**src/rtl/edf_ic_pkg.sv**
```systemverilog
// rtl/edf_ic_pkg.sv - shared types, register map and wrap-safe compare for edf_ic_dyn
package edf_ic_pkg;

  localparam int CtrlIe   = 0;
  localparam int CtrlIp   = 1;
  localparam int CtrlTrig = 2;
  localparam int CtrlPol  = 3;
  localparam int CtrlMiss = 4;

  localparam logic [1:0] RegCtrl = 2'd0;
  localparam logic [1:0] RegRel  = 2'd1;
  localparam logic [1:0] RegAbs  = 2'd2;

  // rel/abs are held at full 32-bit width and masked to RelWidth/TsWidth on write
  typedef struct packed {
    logic        ip;
    logic        ie;
    logic        trig_type;
    logic        trig_pol;
    logic        miss;
    logic [31:0] rel;
    logic [31:0] abs;
  } line_t;

  // a is earlier than b when (a - b), viewed as a signed w-bit value, is negative
  function automatic logic ts_before(logic [31:0] a, logic [31:0] b, int unsigned w);
    logic [31:0] d;
    d = (a - b) << (32 - w);
    return d[31];
  endfunction

endpackage

```
**src/rtl/edf_ic_gateway.sv**
```systemverilog
// rtl/edf_ic_gateway.sv - per-line level/edge detection producing request pulses
module edf_ic_gateway #(
  parameter int NrIrqs = 8
) (
  input  logic              clk_i,
  input  logic              rst_ni,
  input  logic [NrIrqs-1:0] irq_i,
  input  logic [NrIrqs-1:0] trig_type,
  input  logic [NrIrqs-1:0] trig_pol,
  output logic [NrIrqs-1:0] req
);

  logic [NrIrqs-1:0] irq_q;
  logic [NrIrqs-1:0] cur_act;
  logic [NrIrqs-1:0] prev_act;

  always_ff @(posedge clk_i or negedge rst_ni) begin
    if (!rst_ni) begin
      irq_q <= '0;
    end else begin
      irq_q <= irq_i;
    end
  end

  // normalise to "active" sense so one edge equation serves both polarities
  assign cur_act  = irq_i ^ trig_pol;
  assign prev_act = irq_q ^ trig_pol;
  assign req      = (trig_type & cur_act & ~prev_act) | (~trig_type & cur_act);

endmodule

```
**src/rtl/edf_ic_dyn.sv**
```systemverilog
// rtl/edf_ic_dyn.sv - EDF interrupt controller with dynamic deadlines; EDF_IC_DL_MISS_EN adds miss detection
module edf_ic_dyn
  import edf_ic_pkg::*;
#(
  parameter int          NrIrqs   = 8,
  parameter int          TsWidth  = 24,
  parameter int          RelWidth = 16,
  parameter logic [31:0] BaseAddr = 32'h0,
  localparam int         IdWidth  = $clog2(NrIrqs)
) (
  input  logic               clk_i,
  input  logic               rst_ni,
  input  logic               cfg_req_i,
  input  logic               cfg_we_i,
  input  logic [31:0]        cfg_addr_i,
  input  logic [31:0]        cfg_wdata_i,
  output logic [31:0]        cfg_rdata_o,
  input  logic [63:0]        mtime_i,
  input  logic [NrIrqs-1:0]  irq_i,
  output logic               irq_valid_o,
  output logic [IdWidth-1:0] irq_id_o,
  output logic [TsWidth-1:0] irq_dl_o,
  input  logic               irq_ack_i,
  input  logic [IdWidth-1:0] irq_id_i,
  output logic               miss_o
);

  localparam logic [31:0] TsMask  = (TsWidth == 32) ? 32'hFFFF_FFFF : ((32'd1 << TsWidth) - 32'd1);
  localparam logic [31:0] RelMask = (RelWidth == 32) ? 32'hFFFF_FFFF : ((32'd1 << RelWidth) - 32'd1);

  line_t line_q [NrIrqs];

  logic [31:0]        mtime_lo;
  logic [31:0]        off;
  logic               hit;
  logic [IdWidth-1:0] sel;
  logic [1:0]         rsel;
  logic               unused_bits;

  logic [NrIrqs-1:0] trig_type;
  logic [NrIrqs-1:0] trig_pol;
  logic [NrIrqs-1:0] gw_req;
  logic [NrIrqs-1:0] wr_ctrl;
  logic [NrIrqs-1:0] wr_rel;
  logic [NrIrqs-1:0] ack_hit;
  logic [NrIrqs-1:0] pend;
  logic [NrIrqs-1:0] late;
  logic [NrIrqs-1:0] miss_en;
  logic [31:0]       latch_abs [NrIrqs];

  logic               best_valid;
  logic [IdWidth-1:0] best_id;
  logic [31:0]        best_abs;

  assign mtime_lo    = mtime_i[31:0] & TsMask;
  assign off         = cfg_addr_i - BaseAddr;
  assign hit         = off < 32'(16 * NrIrqs);
  assign sel         = off[4 +: IdWidth];
  assign rsel        = off[3:2];
  assign unused_bits = ^{mtime_i[63:32], off[1:0]};

  edf_ic_gateway #(.NrIrqs(NrIrqs)) u_gateway (
    .clk_i     (clk_i),
    .rst_ni    (rst_ni),
    .irq_i     (irq_i),
    .trig_type (trig_type),
    .trig_pol  (trig_pol),
    .req       (gw_req)
  );

  always_comb begin
    for (int i = 0; i < NrIrqs; i++) begin
      trig_type[i] = line_q[i].trig_type;
      trig_pol[i]  = line_q[i].trig_pol;
      miss_en[i]   = line_q[i].miss & line_q[i].ie;
      wr_ctrl[i]   = cfg_req_i && cfg_we_i && hit && (sel == IdWidth'(i)) && (rsel == RegCtrl);
      wr_rel[i]    = cfg_req_i && cfg_we_i && hit && (sel == IdWidth'(i)) && (rsel == RegRel);
      ack_hit[i]   = irq_ack_i && (irq_id_i == IdWidth'(i)) && line_q[i].ip;
      // a held request re-pends only when the same cycle's claim frees the line
      pend[i]      = (gw_req[i] && (!line_q[i].ip || ack_hit[i])) ||
                     (wr_ctrl[i] && cfg_wdata_i[CtrlIp] && !line_q[i].ip);
      latch_abs[i] = (mtime_lo + line_q[i].rel) & TsMask;
    end
  end

`ifdef EDF_IC_DL_MISS_EN
  always_comb begin
    logic [31:0] d;
    for (int i = 0; i < NrIrqs; i++) begin
      d       = (mtime_lo - line_q[i].abs) << (32 - TsWidth);
      late[i] = line_q[i].ip && !d[31] && (d != 32'd0);
    end
  end
`else
  assign late = '0;
`endif

  always_ff @(posedge clk_i or negedge rst_ni) begin
    if (!rst_ni) begin
      line_q <= '{default: '0};
    end else begin
      for (int i = 0; i < NrIrqs; i++) begin
        if (wr_ctrl[i]) begin
          line_q[i].ie        <= cfg_wdata_i[CtrlIe];
          line_q[i].trig_type <= cfg_wdata_i[CtrlTrig];
          line_q[i].trig_pol  <= cfg_wdata_i[CtrlPol];
        end
        if (wr_rel[i]) begin
          line_q[i].rel <= cfg_wdata_i & RelMask;
        end
        if (pend[i]) begin
          line_q[i].ip  <= 1'b1;
          line_q[i].abs <= latch_abs[i];
        end else if (ack_hit[i]) begin
          line_q[i].ip <= 1'b0;
        end else if (wr_ctrl[i]) begin
          line_q[i].ip <= cfg_wdata_i[CtrlIp];
        end
`ifdef EDF_IC_DL_MISS_EN
        line_q[i].miss <= late[i] | (line_q[i].miss & ~(wr_ctrl[i] & cfg_wdata_i[CtrlMiss]));
`else
        line_q[i].miss <= 1'b0;
`endif
      end
    end
  end

  // strict "before" keeps the lower index on equal deadlines
  always_comb begin
    best_valid = 1'b0;
    best_id    = '0;
    best_abs   = '0;
    for (int i = 0; i < NrIrqs; i++) begin
      if (line_q[i].ip && line_q[i].ie &&
          (!best_valid || ts_before(line_q[i].abs, best_abs, TsWidth))) begin
        best_valid = 1'b1;
        best_id    = IdWidth'(i);
        best_abs   = line_q[i].abs;
      end
    end
  end

  always_ff @(posedge clk_i or negedge rst_ni) begin
    if (!rst_ni) begin
      irq_valid_o <= 1'b0;
      irq_id_o    <= '0;
      irq_dl_o    <= '0;
      miss_o      <= 1'b0;
    end else begin
      irq_valid_o <= best_valid;
      if (best_valid) begin
        irq_id_o <= best_id;
        irq_dl_o <= best_abs[TsWidth-1:0];
      end
      miss_o <= |miss_en;
    end
  end

  always_comb begin
    cfg_rdata_o = '0;
    if (cfg_req_i && !cfg_we_i && hit) begin
      case (rsel)
        RegCtrl: cfg_rdata_o = {27'd0, line_q[sel].miss, line_q[sel].trig_pol,
                                line_q[sel].trig_type, line_q[sel].ip, line_q[sel].ie};
        RegRel:  cfg_rdata_o = line_q[sel].rel;
        RegAbs:  cfg_rdata_o = line_q[sel].abs;
        default: cfg_rdata_o = '0;
      endcase
    end
  end

endmodule
```
**config.mk**
```make
export PLATFORM = ihp-sg13g2
export DESIGN_NAME = edf_ic_dyn
export DESIGN_NICKNAME = d
export VERILOG_FILES = /design/src/rtl/edf_ic_pkg.sv /design/src/rtl/edf_ic_gateway.sv /design/src/rtl/edf_ic_dyn.sv
export SDC_FILE = /design/constraint.sdc
export NUM_CORES = 1
export LEC_CHECK = 0
export BUFFER_PORTS_ARGS = -buffer_cell sg13g2_buf_2
export CAP_MARGIN = 20
export CORE_MARGIN = 22
export CORE_UTILIZATION = 49
export DETAILED_ROUTE_END_ITERATION = 10
export PLACE_DENSITY_LB_ADDON = 0.2
export SLEW_MARGIN = 20
export SYNTH_ARGS = -nofsm -noshare
export SYNTH_HDL_FRONTEND = slang
export SYNTH_HIERARCHICAL = 1
export SYNTH_SLANG_ARGS = --single-unit
```
**constraint.sdc**
```tcl
create_clock -name clk_i -period 11.09 [get_ports clk_i]
set_clock_uncertainty 0.15 [all_clocks]
set_input_delay 1.109 -clock clk_i [delete_from_list [all_inputs] [get_ports clk_i]]
set_output_delay 1.109 -clock clk_i [all_outputs]
set_load 0.01 [all_outputs]
```
After elaboration in Yosys (flattened, before gate mapping)

Cells that the tools add are included.

Flip-flop bits (word level): 388
Output and inout port bits: 61
Logic and storage cells: 279

Add/subtract/negate cells: 15
Magnitude comparators: 2
Equality and inequality tests: 16
Multiplexer cells: 52
Bitwise operators: 9
Reductions and logical operators: 133

Operator list:

| operator              | number |
|---|---|
| $bmux W69 S3          | 1 |
| $add A24 B16 Y24      | 8 |
| $mux W24              | 8 |
| $sub A24 B24 Y24      | 7 |
| $mux W69              | 2 |
| $pmux W32 S3          | 1 |
| $logic_and A1 B1 Y1   | 83 |
| $mux W1               | 33 |
| $lt A32 B8 Y1 const B | 1 |
| $mux W32              | 1 |
| $and A8 B8 Y8         | 3 |
| $eq A3 B3 Y1 const B  | 8 |
| $reduce_bool A3 Y1    | 8 |
| $logic_or A1 B1 Y1    | 23 |
| $mux W3               | 6 |
| $logic_not A1 Y1      | 16 |
| $not A8 Y8            | 2 |
| $xor A8 B8 Y8         | 2 |
| $eq A3 B2 Y1 const B  | 4 |
| $or A8 B8 Y8          | 1 |
| $eq A3 B1 Y1 const B  | 2 |
| $logic_not A3 Y1      | 2 |
| $ge A4 B4 Y1 const B  | 1 |
| $not A3 Y4            | 1 |
| 3 further kinds       | 3 |

Logic depth before layout (Yosys ltp)

Gate-level depths: netlist of the first run.

Depth in word-level cells: 30
Gate-level depth with buffers: 80
Depth with buffers taken out: 48

Modules after synthesis

Netlist of the first run, hierarchy kept.

Modules (own cells, without submodules):

| module         | times used | cells each | area each (um2) | seq. area each (um2) |
|---|---|---|---|---|
| edf_ic_dyn     | 1          | 4147       | 59644.5         | 18615.7 |
| edf_ic_gateway | 1          | 32         | 696.7           | 391.9 |

Least setup slack after synthesis of the first run

OpenSTA, ideal clock, no wires.

Path kind: register to register
Start: register line_q[550] in the netlist's numbering
End: register irq_dl_o[8]
Library setup time: 0.118 ns
Arrival: 8.284 ns
Slack: 2.538 ns
Cell stages (with the launch flop): 76
Buffers on the path: 27
Clock period less this slack: 8.552 ns
Path through: dfrbpq_1 > buf_8 > nand2_2 > buf_8 > a221oi_1 > and3_1 > buf_8 > a221oi_1 > buf_4 > and3_1 > buf_4 > or4_1 > buf_4 > nor3_2 > buf_8 > buf_16 > and3_1 > a221oi_1 > [... 40 more ...] > a22oi_1 > buf_2 > or4_2 > buf_8 > nand3_1 > buf_4 > buf_16 > mux2_1 > buf_2 > xor2_1 > and4_1 > nand3b_1 > a21oi_1 > a221oi_1 > or3_2 > buf_16 > buf_16 > mux2_1

Cells in the longest elaborated chain, start to end: 30
Elaborated cells on any way between the ends: 45
Those cells by class: 7 x add/sub; 16 x mux; 22 x reduce/logical

Ends and longest elaborated chain:

| element                                                     | RTL line                            | text |
|---|---|---|
| start: declaration                                          | edf_ic_dyn.sv:31                    | `line_t line_q [NrIrqs];` |
| $logic_and A1 B1 Y1 (*)                                     | edf_ic_dyn.sv:134                   | `if (line_q[i].ip && line_q[i].ie &&` |
| $mux W24 / $mux W1 (equally long branches)                  | edf_ic_dyn.sv:134                   |  |
| $sub A24 B24 Y24 / $logic_not A1 Y1 (equally long branches) | edf_ic_pkg.sv:28, edf_ic_dyn.sv:135 |  |
| $logic_or A1 B1 Y1                                          | edf_ic_dyn.sv:135                   | `(!best_valid \|\| ts_before(line_q[i].abs, best_abs, TsWidth))) begin` |
| $logic_and A1 B1 Y1                                         | edf_ic_dyn.sv:134                   |  |
| $mux W24 / $mux W1 (equally long branches)                  | edf_ic_dyn.sv:134                   |  |
| $sub A24 B24 Y24 / $logic_not A1 Y1 (equally long branches) | edf_ic_pkg.sv:28, edf_ic_dyn.sv:135 |  |
| $logic_or A1 B1 Y1                                          | edf_ic_dyn.sv:135                   |  |
| [... 14 more ...]                                           | -                                   |  |
| $sub A24 B24 Y24 / $logic_not A1 Y1 (equally long branches) | edf_ic_pkg.sv:28, edf_ic_dyn.sv:135 |  |
| $logic_or A1 B1 Y1                                          | edf_ic_dyn.sv:135                   |  |
| $logic_and A1 B1 Y1                                         | edf_ic_dyn.sv:134                   |  |
| $mux W24 / $mux W1 (equally long branches)                  | edf_ic_dyn.sv:134                   |  |
| $sub A24 B24 Y24 / $logic_not A1 Y1 (equally long branches) | edf_ic_pkg.sv:28, edf_ic_dyn.sv:135 |  |
| $logic_or A1 B1 Y1                                          | edf_ic_dyn.sv:135                   |  |
| $logic_and A1 B1 Y1                                         | edf_ic_dyn.sv:134                   |  |
| $mux W24 / $mux W1 (equally long branches)                  | edf_ic_dyn.sv:134                   |  |
| end signal: assignment                                      | edf_ic_dyn.sv:153                   | `irq_dl_o <= best_abs[TsWidth-1:0];` |
| end: declaration                                            | edf_ic_dyn.sv:22                    | `output logic [TsWidth-1:0] irq_dl_o,` |

Mark *: on every way between the ends. The rest lies on a longest branch, timed or not.
A chain may end at the register's enable or synchronous reset.

Worst setup path in the final report of the first run

Start: register line_q[551] in the netlist's numbering
End: register irq_dl_o[16]

The elaborated chain is that of the path after synthesis.

==> results by group, run 1 <==
Worst setup path
  – Critical path type: flop to flop
  – WP data required: 11.12 ns
  – CP max stage delay: 0.29 ns
  – Critical-path top delay cell: or4_2
  – Setup crit start kind: flop
  – Worst reg2reg path depth: 63
  – Reg2reg end: irq_dl_o[16]$_DFFE_PN0P_
  – R2r setup slk: 0.63 ns
  – CP max FO: 8
  – CP Capture Type: flop
  – CP dominant cell by count: buf_1
  – Reg-to-reg startpoint: line_q[551]$_DFFE_PN0P_
  – Worst EP arrival: 10.49 ns

Finish
  – Layout cell share with drive strength beyond 1: 0.0726
  – Area Overhead vs Synth: 1.38%
  – Design area: 61200 µm²
  – Non-filler cells, final: 4092
  – Fillers: 7046
  – Fin nets: 4228

Power and ir drop
  – Leak: 4.11 µW
  – Sequential share of power: 0.524
  – VDD IR max: 0.00204 V
  – Switching share of power: 0.299
  – Part of the power in the clock network: 0.249
  – Psw: 1580 µW
  – PwrDens: 86.1 nW/µm²
  – Internal power: 3690 µW
  – Logic pwr share: 0.226
  – Post-layout power: 5270 µW

Logic synthesis
  – Seq cells post-synth: 388
  – Register area share after synthesis: 0.315
  – Cells after Synth: 4179
  – Area share of the largest cell type after synthesis: 0.315
  – Post-synth top cells: buf_1 (557), dfrbpq_1 (388), a21oi_1 (368), o21ai_1 (312), nor2_1 (305)
  – Synth area leaders: dfrbpq_1 (32%), mux2_1 (7.9%), buf_1 (6.7%), xnor2_1 (6.2%), mux4_1 (5.8%)
  – Ys flop type: dfrbpq_1
  – Mapped Area: 60300 µm²
  – Distinct cells, synth: 43
  – Most frequent cell after synthesis: buf_1
  – Mean Syn Cell Area: 14.4 µm²
  – Synth area leader: dfrbpq_1
  – Synthesis warning total: 4

Route
  – Post-Route WL: 149000 µm
  – First-pass DRT Iterations: 5
  – Via count: 28800
  – DRC: 0
  – Average wire per cell in the routed design: 36.5 µm
  – Drt initial violations: 1990
  – Vias/cell: 7.04
  – ANT nets after route: 0

Place
  – Pre-CTS worst setup slack: 0.391 ns
  – Port buffer count: 137
  – Final GP Congestion: 0.538
  – DP HPWL: 122000 µm
  – Placed Area: 58000 µm²
  – Placed insts: 4003

Timing
  – Max-fanout violation count: 0
  – Slew HR: 0.691
  – Endpoints failing hold: 0
  – Fin crit share: 0.943
  – Final Slew Violations: 0
  – Final setup TNS: 0 ns
  – F_max: 95.6 MHz
  – Worst-Margin Slew: 0.775 ns
  – Min Tclk post-route: 10.46 ns
  – Finish-stage setup viols: 0
  – Final worst slack: 0.628 ns

Status
  – Status: complete, no violations

Global route
  – Total GRT Usage: 0.122
  – Antenna violations before repair: 2
  – First-pass GRT wire length: 217000 µm
  – Global route overflow: 0
  – Vias in the first global route: 28100
  – Largest net degree at the start of global routing: 9

Hold path
  – Hold Startpoint: irq_id_o[1]$_DFFE_PN0P_
  – Tightest Hold Check Type: flop to flop
  – Hold Path Stages: 2
  – End of the worst hold path: irq_id_o[1]$_DFFE_PN0P_

Floorplanning
  – Die Ht: 395 µm
  – Core area: 122000 µm²
  – Rows: 92
  – Initial core utilization: 0.495
  – Die W: 395 µm
  – Tapcells: 0
  – Die Area: 156000 µm²
  – I/O pin count: 205

CTS
  – Clock sink count: 388
  – Worst skew pair latency: 0.31 ns
  – CTS tree: built
  – CTS H-Tree Depth: 3
  – Hold buffer count at cts: 0
  – Inserted Clock Buffers: 58
  – CTS Buffer Depth: 3
  – Clk pin slew, worst setup/hold paths: 0.03 ns
  – Clock root cell: buf_16

Job
  – Max Cap Viol: 0
[cell type report]
type	count	area, µm²	area share
Sequential cell	388	19000	0.311
Timing Repair Buffer	543	4370	0.0714
Multi-Input combinational cell	2822	33300	0.545
Antenna cell	1	5.44	0.0000890
Clock inverter	1	5.44	0.0000890
Clock buffer	66	2970	0.0486
Inverter	262	1430	0.0233
Tie cell	9	65.3	0.00107
[logic make-up after synthesis]
| family | synth area share |
|---|---|
| AND/OR/NAND/NOR | 0.160 |
| buffers and inverters | 0.133 |
| AO/OA/AOI/OAI | 0.162 |
| other | 0.000120 |
| XOR/XNOR | 0.0921 |
| flip-flops | 0.315 |
| multiplexers | 0.138 |
[repair_timing]
item	4_1_cts	5_1_grt
setup buffers	0	21
resized for setup	0	9
hold endpoints to repair	0	0
setup endpoints to repair	0	27
[layer usage]
layer / share of wire / up-vias / global-route usage / routed length (µm)
Metal4: 0.052 / 19 / 0.00453 / 7720
Metal3: 0.46 / 972 / 0.204 / 69400
Metal5: 0.0018 / - / 0.000568 / 263
Metal1: - / 14200 / - / -
Metal2: 0.48 / 13700 / 0.287 / 72000
[power groups by stage]
| stage | clock network (µW) | logic, µW | registers, µW |
|---|---|---|---|
| after floorplan | 0 | 1160 | 2370 |
| after global placement | 0 | 1140 | 2770 |
| after detailed placement | 0 | 1160 | 2770 |
| after CTS | 1310 | 1170 | 2750 |
| after global routing | 1360 | 1310 | 2800 |
| final | 1310 | 1190 | 2760 |
[layout by cell type (no fill, tap or decap), types with 166 or more instances in the layout]
master	count
dfrbpq_1	388
a21oi_1	368
inv_1	263
mux2_1	262
nor2_1	304
buf_1	366
buf_2	166
xnor2_1	259
o21ai_1	312
nand2_1	293
[through the flow]
step                utilization  hold slack [ns]
floorplan                     -            0.122
global placement          0.476            0.143
detailed placement        0.476            0.143
CTS                       0.500            0.151
global route              0.502            0.170
finish                    0.502            0.146
[state kept, by name, summed over array words and instances (netlist names)]
signal / flops
irq_dl_o: 24
irq_id_o: 3
irq_valid_o: 1
line_q: 352
u_gateway/irq_q: 8
[critical path, delay by kind of cell (launching register included)]
kind,cells,cell delay [ns]
AND/OR/NAND/NOR,24,3.99
AO/OA/AOI/OAI,18,2.82
buffers and inverters,16,2.25
multiplexers,3,0.57
XOR/XNOR,2,0.26
flip-flops,1,0.25
[how the worst max path moves through the flow]
stage                                  from                       end  slack, ns  depth (start not counted)
global placement    line_q[551]$_DFFE_PN0P_  irq_dl_o[17]$_DFFE_PN0P_       0.50                         63
CTS                 line_q[551]$_DFFE_PN0P_  irq_dl_o[17]$_DFFE_PN0P_       0.34                         62
detailed placement  line_q[551]$_DFFE_PN0P_  irq_dl_o[17]$_DFFE_PN0P_       0.39                         63
finish              line_q[551]$_DFFE_PN0P_  irq_dl_o[16]$_DFFE_PN0P_       0.63                         63
floorplan           line_q[550]$_DFFE_PN0P_   irq_dl_o[8]$_DFFE_PN0P_       2.54                         75
global route        line_q[551]$_DFFE_PN0P_  irq_dl_o[14]$_DFFE_PN0P_      -0.02                         63
Note: power is estimated with default switching activity, not from simulation.
==> run 2: changes to the inputs <==
--- a/config.mk
+++ b/config.mk
@@ -5,7 +5,7 @@
 export SDC_FILE = /design/constraint.sdc
 export NUM_CORES = 1
 export LEC_CHECK = 0
-export BUFFER_PORTS_ARGS = -buffer_cell sg13g2_buf_2
+export BUFFER_PORTS_ARGS = -buffer_cell sg13g2_buf_4
 export CAP_MARGIN = 20
 export CORE_MARGIN = 22
 export CORE_UTILIZATION = 49
==> run 2 against run 1 <==
Effect of this change: clock-buffer cell count decreased by 1; routed wire length is 0.11% higher; worst hold slack worse by 0.014 ns; first-iteration DRC count shrank 4.9%; final area increased by 0.98%; sequential power is essentially flat; critical path type unchanged; largest cell class unchanged; highest routed layer unchanged.
==> results by group, run 2 (synthesis gave the netlist of run 1 again) <==
Route
  – First-pass DRT Iterations: 5
  – Post-Route WL: 150000 µm
  – DRC: 0
  – Drt initial violations: 1892
  – ANT nets after route: 0
  – Via count: 28600
  – Average wire per cell in the routed design: 36.7 µm
  – Vias/cell: 7.02

Finish
  – Register Area: 19000 µm²
  – Layout cell share with drive strength beyond 1: 0.0718
  – Ant. Diodes: 0
  – Fin nets: 4215
  – Final Util: 0.507
  – Fillers: 7022
  – Most frequent cells in the layout: dfrbpq_1 (388), a21oi_1 (368), buf_1 (358)
  – Design area: 61800 µm²
  – Largest register FFs: 352
  – Area Overhead vs Synth: 2.37%
  – Largest reg by FF count: line_q
  – Commonest non-fill, non-tap cell in the layout: dfrbpq_1
  – Largest regs: line_q x352, irq_dl_o x24, u_gateway/irq_q x8
  – Multi-input gate area: 33300 µm²

CTS
  – Worst skew pair latency: 0.31 ns
  – Inserted Clock Buffers: 58
  – CTS Buffer Depth: 3
  – CTS H-Tree Depth: 3
  – Clk pin slew, worst setup/hold paths: 0.02 ns
  – Clock root cell: buf_16
  – CTS tree: built
  – Clock sink count: 388

Place
  – Final GP Congestion: 0.530
  – DP HPWL: 122000 µm
  – Port buffer count: 137
  – Placed Area: 58600 µm²

Worst setup path
  – WP data required: 11.12 ns
  – CP max stage delay: 0.30 ns
  – Worst reg2reg path depth: 61
  – R2r setup slk: 0.73 ns
  – CP dominant cell by count: buf_1
  – Worst EP arrival: 10.38 ns
  – Critical path type: flop to flop
  – CP Capture Type: flop
  – Reg-to-reg startpoint: line_q[551]$_DFFE_PN0P_
  – Reg2reg end: irq_dl_o[22]$_DFFE_PN0P_
  – CP max FO: 8
  – Setup crit start kind: flop
  – Critical-path top delay cell: or4_1

Floorplanning
  – Die Area: 156000 µm²
  – Initial core utilization: 0.495
  – Tapcells: 0
  – Die W: 395 µm
  – Rows: 92
  – I/O pin count: 205
  – Core area: 122000 µm²
  – Die Ht: 395 µm

Power and ir drop
  – Part of the power in the clock network: 0.249
  – VDD IR max: 0.00185 V
  – Psw: 1580 µW
  – Leak: 4.10 µW
  – Internal power: 3690 µW
  – Logic pwr share: 0.227
  – Sequential share of power: 0.524
  – PwrDens: 85.4 nW/µm²
  – Switching share of power: 0.300

Global route
  – First-pass GRT wire length: 217000 µm
  – Global route overflow: 0
  – Antenna violations before repair: 0
  – Largest net degree at the start of global routing: 9
  – Total GRT Usage: 0.122
  – Vias in the first global route: 27900

Timing
  – Fin crit share: 0.934
  – Finish-stage setup viols: 0
  – Endpoints failing hold: 0
  – Min Tclk post-route: 10.36 ns
  – Worst-Margin Slew: 0.777 ns
  – Max-fanout violation count: 0
  – Slew HR: 0.690
  – Final setup TNS: 0 ns
  – Hold slack final: 0.133 ns
  – Final Slew Violations: 0
  – F_max: 96.5 MHz

Hold path
  – Hold Startpoint: line_q[142]$_DFFE_PN0P_
  – Tightest Hold Check Type: flop to flop
  – End of the worst hold path: line_q[142]$_DFFE_PN0P_
  – Hold Path Stages: 2

Job
  – Max Cap Viol: 0

Status
  – Status: complete, no violations
-- run 2: cell types whose count changed in the layout (fill, tap and decap cells not counted), sizes merged --
| cell | delta |
|---|---|
| inv | +1 |
| buf | -14 |
| antennanp | -1 |
-- run 2: metal layers --
metal | vias up | share of wire | track usage | wire length, µm
Metal1 | 14100 | - | - | -
Metal2 | 13600 | 0.48 | 0.286 | 71800
Metal3 | 861 | 0.47 | 0.206 | 70400
Metal4 | 18 | 0.049 | 0.00453 | 7260
Metal5 | - | 0.0011 | 0.000284 | 170
-- run 2: worst max path at each step --
stage / from / to
finish: line_q[551]$_DFFE_PN0P_ / irq_dl_o[22]$_DFFE_PN0P_
global placement: line_q[551]$_DFFE_PN0P_ / irq_dl_o[23]$_DFFE_PN0P_
CTS: line_q[551]$_DFFE_PN0P_ / irq_dl_o[21]$_DFFE_PN0P_
detailed placement: line_q[551]$_DFFE_PN0P_ / irq_dl_o[21]$_DFFE_PN0P_
floorplan: line_q[550]$_DFFE_PN0P_ / irq_dl_o[8]$_DFFE_PN0P_
global route: line_q[551]$_DFFE_PN0P_ / irq_dl_o[22]$_DFFE_PN0P_
-- run 2: stage by stage --
step	worst slack (ns)	total power, µW	cells
detailed placement	0.359	3930	3994
finish	0.732	5270	4078
global route	-0.0187	5470	4078
global placement	0.484	3920	3994
CTS	0.338	5230	4061
floorplan	2.54	3530	4187
-- run 2: critical path: cells and delay by family, from the launching register on --
| kind | cells | cell delay (ns) |
|---|---|---|
| flops | 1 | 0.24 |
| compound gates | 20 | 3.07 |
| simple gates | 24 | 4.08 |
| xor+xnor | 1 | 0.12 |
| buf+inv | 13 | 1.93 |
| mux | 3 | 0.63 |
-- run 2: power groups by stage --
stage / Clock [µW] / Combinational (µW) / Sequential (µW)
after floorplan: 0 / 1160 / 2370
after global placement: 0 / 1150 / 2770
after detailed placement: 0 / 1170 / 2770
after CTS: 1310 / 1170 / 2760
after global routing: 1360 / 1310 / 2800
final: 1310 / 1200 / 2760
-- run 2: cell type report --
cell class | count | share of cell area
Clock inverter | 2 | 0.000235
Timing Repair Buffer | 530 | 0.0807
Tie cell | 9 | 0.00106
Inverter | 262 | 0.0231
Sequential cell | 388 | 0.308
Clock buffer | 65 | 0.0477
Multi-Input combinational cell | 2822 | 0.540
-- run 2: timing repair --
item                                    in CTS  in global routing
endpoints found under the setup margin       0                 27
hold endpoints to repair                     0                  0
setup buffers                                0                 17
hold buffers                                 0                  0
gates resized for setup                      0                 16
==> run 3: changes to the inputs <==
--- a/config.mk
+++ b/config.mk
@@ -14,5 +14,4 @@
 export SLEW_MARGIN = 20
 export SYNTH_ARGS = -nofsm -noshare
 export SYNTH_HDL_FRONTEND = slang
-export SYNTH_HIERARCHICAL = 1
 export SYNTH_SLANG_ARGS = --single-unit
==> run 3 against run 2 <==
Effect of this change: sequential power increased by 3%; routed wire length increased by 6.4%; combinational power increased by 17%; flip-flop and latch count unchanged; first-iteration DRC count increased by 18%; clock-buffer cell count unchanged; worst hold slack improved by 0.021 ns; global-route usage increased by 0.41 points; final area increased by 2.8%; critical path type unchanged; critical endpoint is now irq_dl_o[13]$_DFFE_PN0P_.
==> results by group, run 3 <==
Status
  – Status: complete, no violations

Global route
  – Antenna violations before repair: 0
  – Largest net degree at the start of global routing: 9
  – Total GRT Usage: 0.126
  – Global route overflow: 0
  – First-pass GRT wire length: 230000 µm
  – Vias in the first global route: 29400

Logic synthesis
  – Post-synth top cells: buf_1 (586), a21oi_1 (442), nor2_1 (389), dfrbpq_1 (388), mux2_1 (300)
  – Synth area leaders: dfrbpq_1 (31%), mux2_1 (8.8%), buf_1 (6.8%), a21oi_1 (6.5%), xnor2_1 (6.2%)
  – Area share of the largest cell type after synthesis: 0.306
  – Synth area leader: dfrbpq_1
  – Synthesis warning total: 1
  – Distinct cells, synth: 42
  – Cells after Synth: 4374
  – Most frequent cell after synthesis: buf_1
  – Mapped Area: 62100 µm²
  – Ys flop type: dfrbpq_1
  – Register area share after synthesis: 0.306
  – Mean Syn Cell Area: 14.2 µm²
  – Seq cells post-synth: 388

CTS
  – Clock sink count: 388
  – Clock root cell: buf_16
  – Hold buffer count at cts: 0
  – CTS H-Tree Depth: 3
  – Inserted Clock Buffers: 58
  – CTS tree: built
  – Clk pin slew, worst setup/hold paths: 0.03 ns
  – CTS Buffer Depth: 3
  – Worst skew pair latency: 0.30 ns

Timing
  – Max-fanout violation count: 0
  – Finish-stage setup viols: 0
  – Fin crit share: 0.941
  – Slew HR: 0.673
  – F_max: 95.8 MHz
  – Endpoints failing hold: 0
  – Worst-Margin Slew: 0.820 ns
  – Min Tclk post-route: 10.44 ns
  – Final Slew Violations: 0
  – Final worst slack: 0.653 ns
  – Final setup TNS: 0 ns

Route
  – ANT nets after route: 0
  – Vias/cell: 7.13
  – Via count: 30200
  – Average wire per cell in the routed design: 37.6 µm
  – DRC: 0
  – First-pass DRT Iterations: 5
  – Post-Route WL: 159000 µm
  – Drt initial violations: 2228

Floorplanning
  – I/O pin count: 205
  – Core area: 126000 µm²
  – Rows: 94
  – Initial core utilization: 0.491
  – Die W: 400 µm
  – Tapcells: 0
  – Die Ht: 400 µm
  – Die Area: 160000 µm²

Worst setup path
  – CP max stage delay: 0.28 ns
  – CP Capture Type: flop
  – Worst reg2reg path depth: 65
  – WP data required: 11.12 ns
  – Reg-to-reg startpoint: line_q[421]$_DFFE_PN0P_
  – Critical path type: flop to flop
  – Reg2reg end: irq_dl_o[13]$_DFFE_PN0P_
  – Setup crit start kind: flop
  – CP max FO: 8
  – R2r setup slk: 0.65 ns
  – Worst EP arrival: 10.46 ns
  – Critical-path top delay cell: or4_1

Power and ir drop
  – VDD IR max: 0.00326 V
  – PwrDens: 87.5 nW/µm²
  – Leak: 4.27 µW

Hold path
  – Hold Path Stages: 2
  – Hold Startpoint: irq_id_o[2]$_DFFE_PN0P_
  – Tightest Hold Check Type: flop to flop
  – End of the worst hold path: irq_id_o[2]$_DFFE_PN0P_

Finish
  – Multi-input gate area: 35200 µm²
  – Ant. Diodes: 0
  – Largest reg by FF count: line_q
  – Layout cell share with drive strength beyond 1: 0.0668
  – Commonest non-fill, non-tap cell in the layout: a21oi_1
  – Most frequent cells in the layout: a21oi_1 (441), nor2_1 (389), dfrbpq_1 (386)
  – Area Overhead vs Synth: 2.21%
  – Fillers: 7348
  – Largest register FFs: 352
  – Fin nets: 4373
  – Register Area: 19000 µm²
  – Largest regs: line_q x352, irq_dl_o x24, u_gateway.irq_q x8

Job
  – Max Cap Viol: 0

Place
  – Pre-CTS worst setup slack: 0.449 ns
  – DP HPWL: 130000 µm
  – Final GP Congestion: 0.545
  – Port buffer count: 137
## run 3: power by group
| group | switching [µW] | internal [µW] | total, µW |
|---|---|---|---|
| combinational | 806 | 597 | 1400 |
| sequential | 485 | 2350 | 2830 |
| clock | 462 | 852 | 1320 |
## run 3: stage by stage
step	hold slack, ns	std cells	utilization	power (µW)	cell area, µm²
global placement	0.147	4162	0.478	4180	60400
floorplan	0.141	4382	-	3750	62200
CTS	0.154	4229	0.501	5500	63400
detailed placement	0.145	4162	0.478	4200	60400
finish	0.153	4236	0.502	5550	63500
global route	0.169	4236	0.502	5780	63500
## run 3: timing repair
item / in CTS / in global routing
setup buffers: 0 / 7
gates resized for setup: 0 / 11
endpoints found under the setup margin: 0 / 27
## run 3: how the worst max path moves through the flow
stage | from | to | cells after the start
after floorplan | line_q[550]$_DFFE_PN0P_ | irq_dl_o[13]$_DFFE_PN0P_ | 71
after global placement | line_q[551]$_DFFE_PN0P_ | irq_dl_o[7]$_DFFE_PN0P_ | 62
after detailed placement | line_q[551]$_DFFE_PN0P_ | irq_dl_o[13]$_DFFE_PN0P_ | 61
after CTS | line_q[551]$_DFFE_PN0P_ | irq_dl_o[13]$_DFFE_PN0P_ | 61
after global routing | line_q[551]$_DFFE_PN0P_ | irq_dl_o[13]$_DFFE_PN0P_ | 62
final | line_q[421]$_DFFE_PN0P_ | irq_dl_o[13]$_DFFE_PN0P_ | 65
## run 3: area by class of cell
type / count / area share
multi-input cells: 3003 / 0.554
inverters: 245 / 0.0210
repair buffers: 524 / 0.0777
clock inverters: 2 / 0.000229
tie cells: 9 / 0.00103
clock buffers: 65 / 0.0464
flip-flops and latches: 388 / 0.299
## run 3: metal layers
metal   GRT usage  up-vias  wire (µm)
Metal3      0.219     1035      76700
Metal1          -    14700          -
Metal2      0.290    14400      74300
Metal5          0        -        294
Metal4    0.00253       19       7910
## run 3: logic make-up after synthesis
family / Yosys count / synth area share
XOR/XNOR: 368 / 0.0860
other: 1 / 0.000117
AND/OR/NAND/NOR: 1228 / 0.170
multiplexers: 397 / 0.146
buffers and inverters: 982 / 0.128
flip-flops: 388 / 0.306
AO/OA/AOI/OAI: 1010 / 0.164
## run 3: critical path, delay by kind of cell (launching register included)
kind,cells,cell delay (ns)
muxes,6,1.15
DFF,1,0.24
buffers and inverters,18,2.77
and+or+nand+nor,19,2.89
xor gates and xnor gates,1,0.13
AOI/OAI and AO/OA,21,2.96
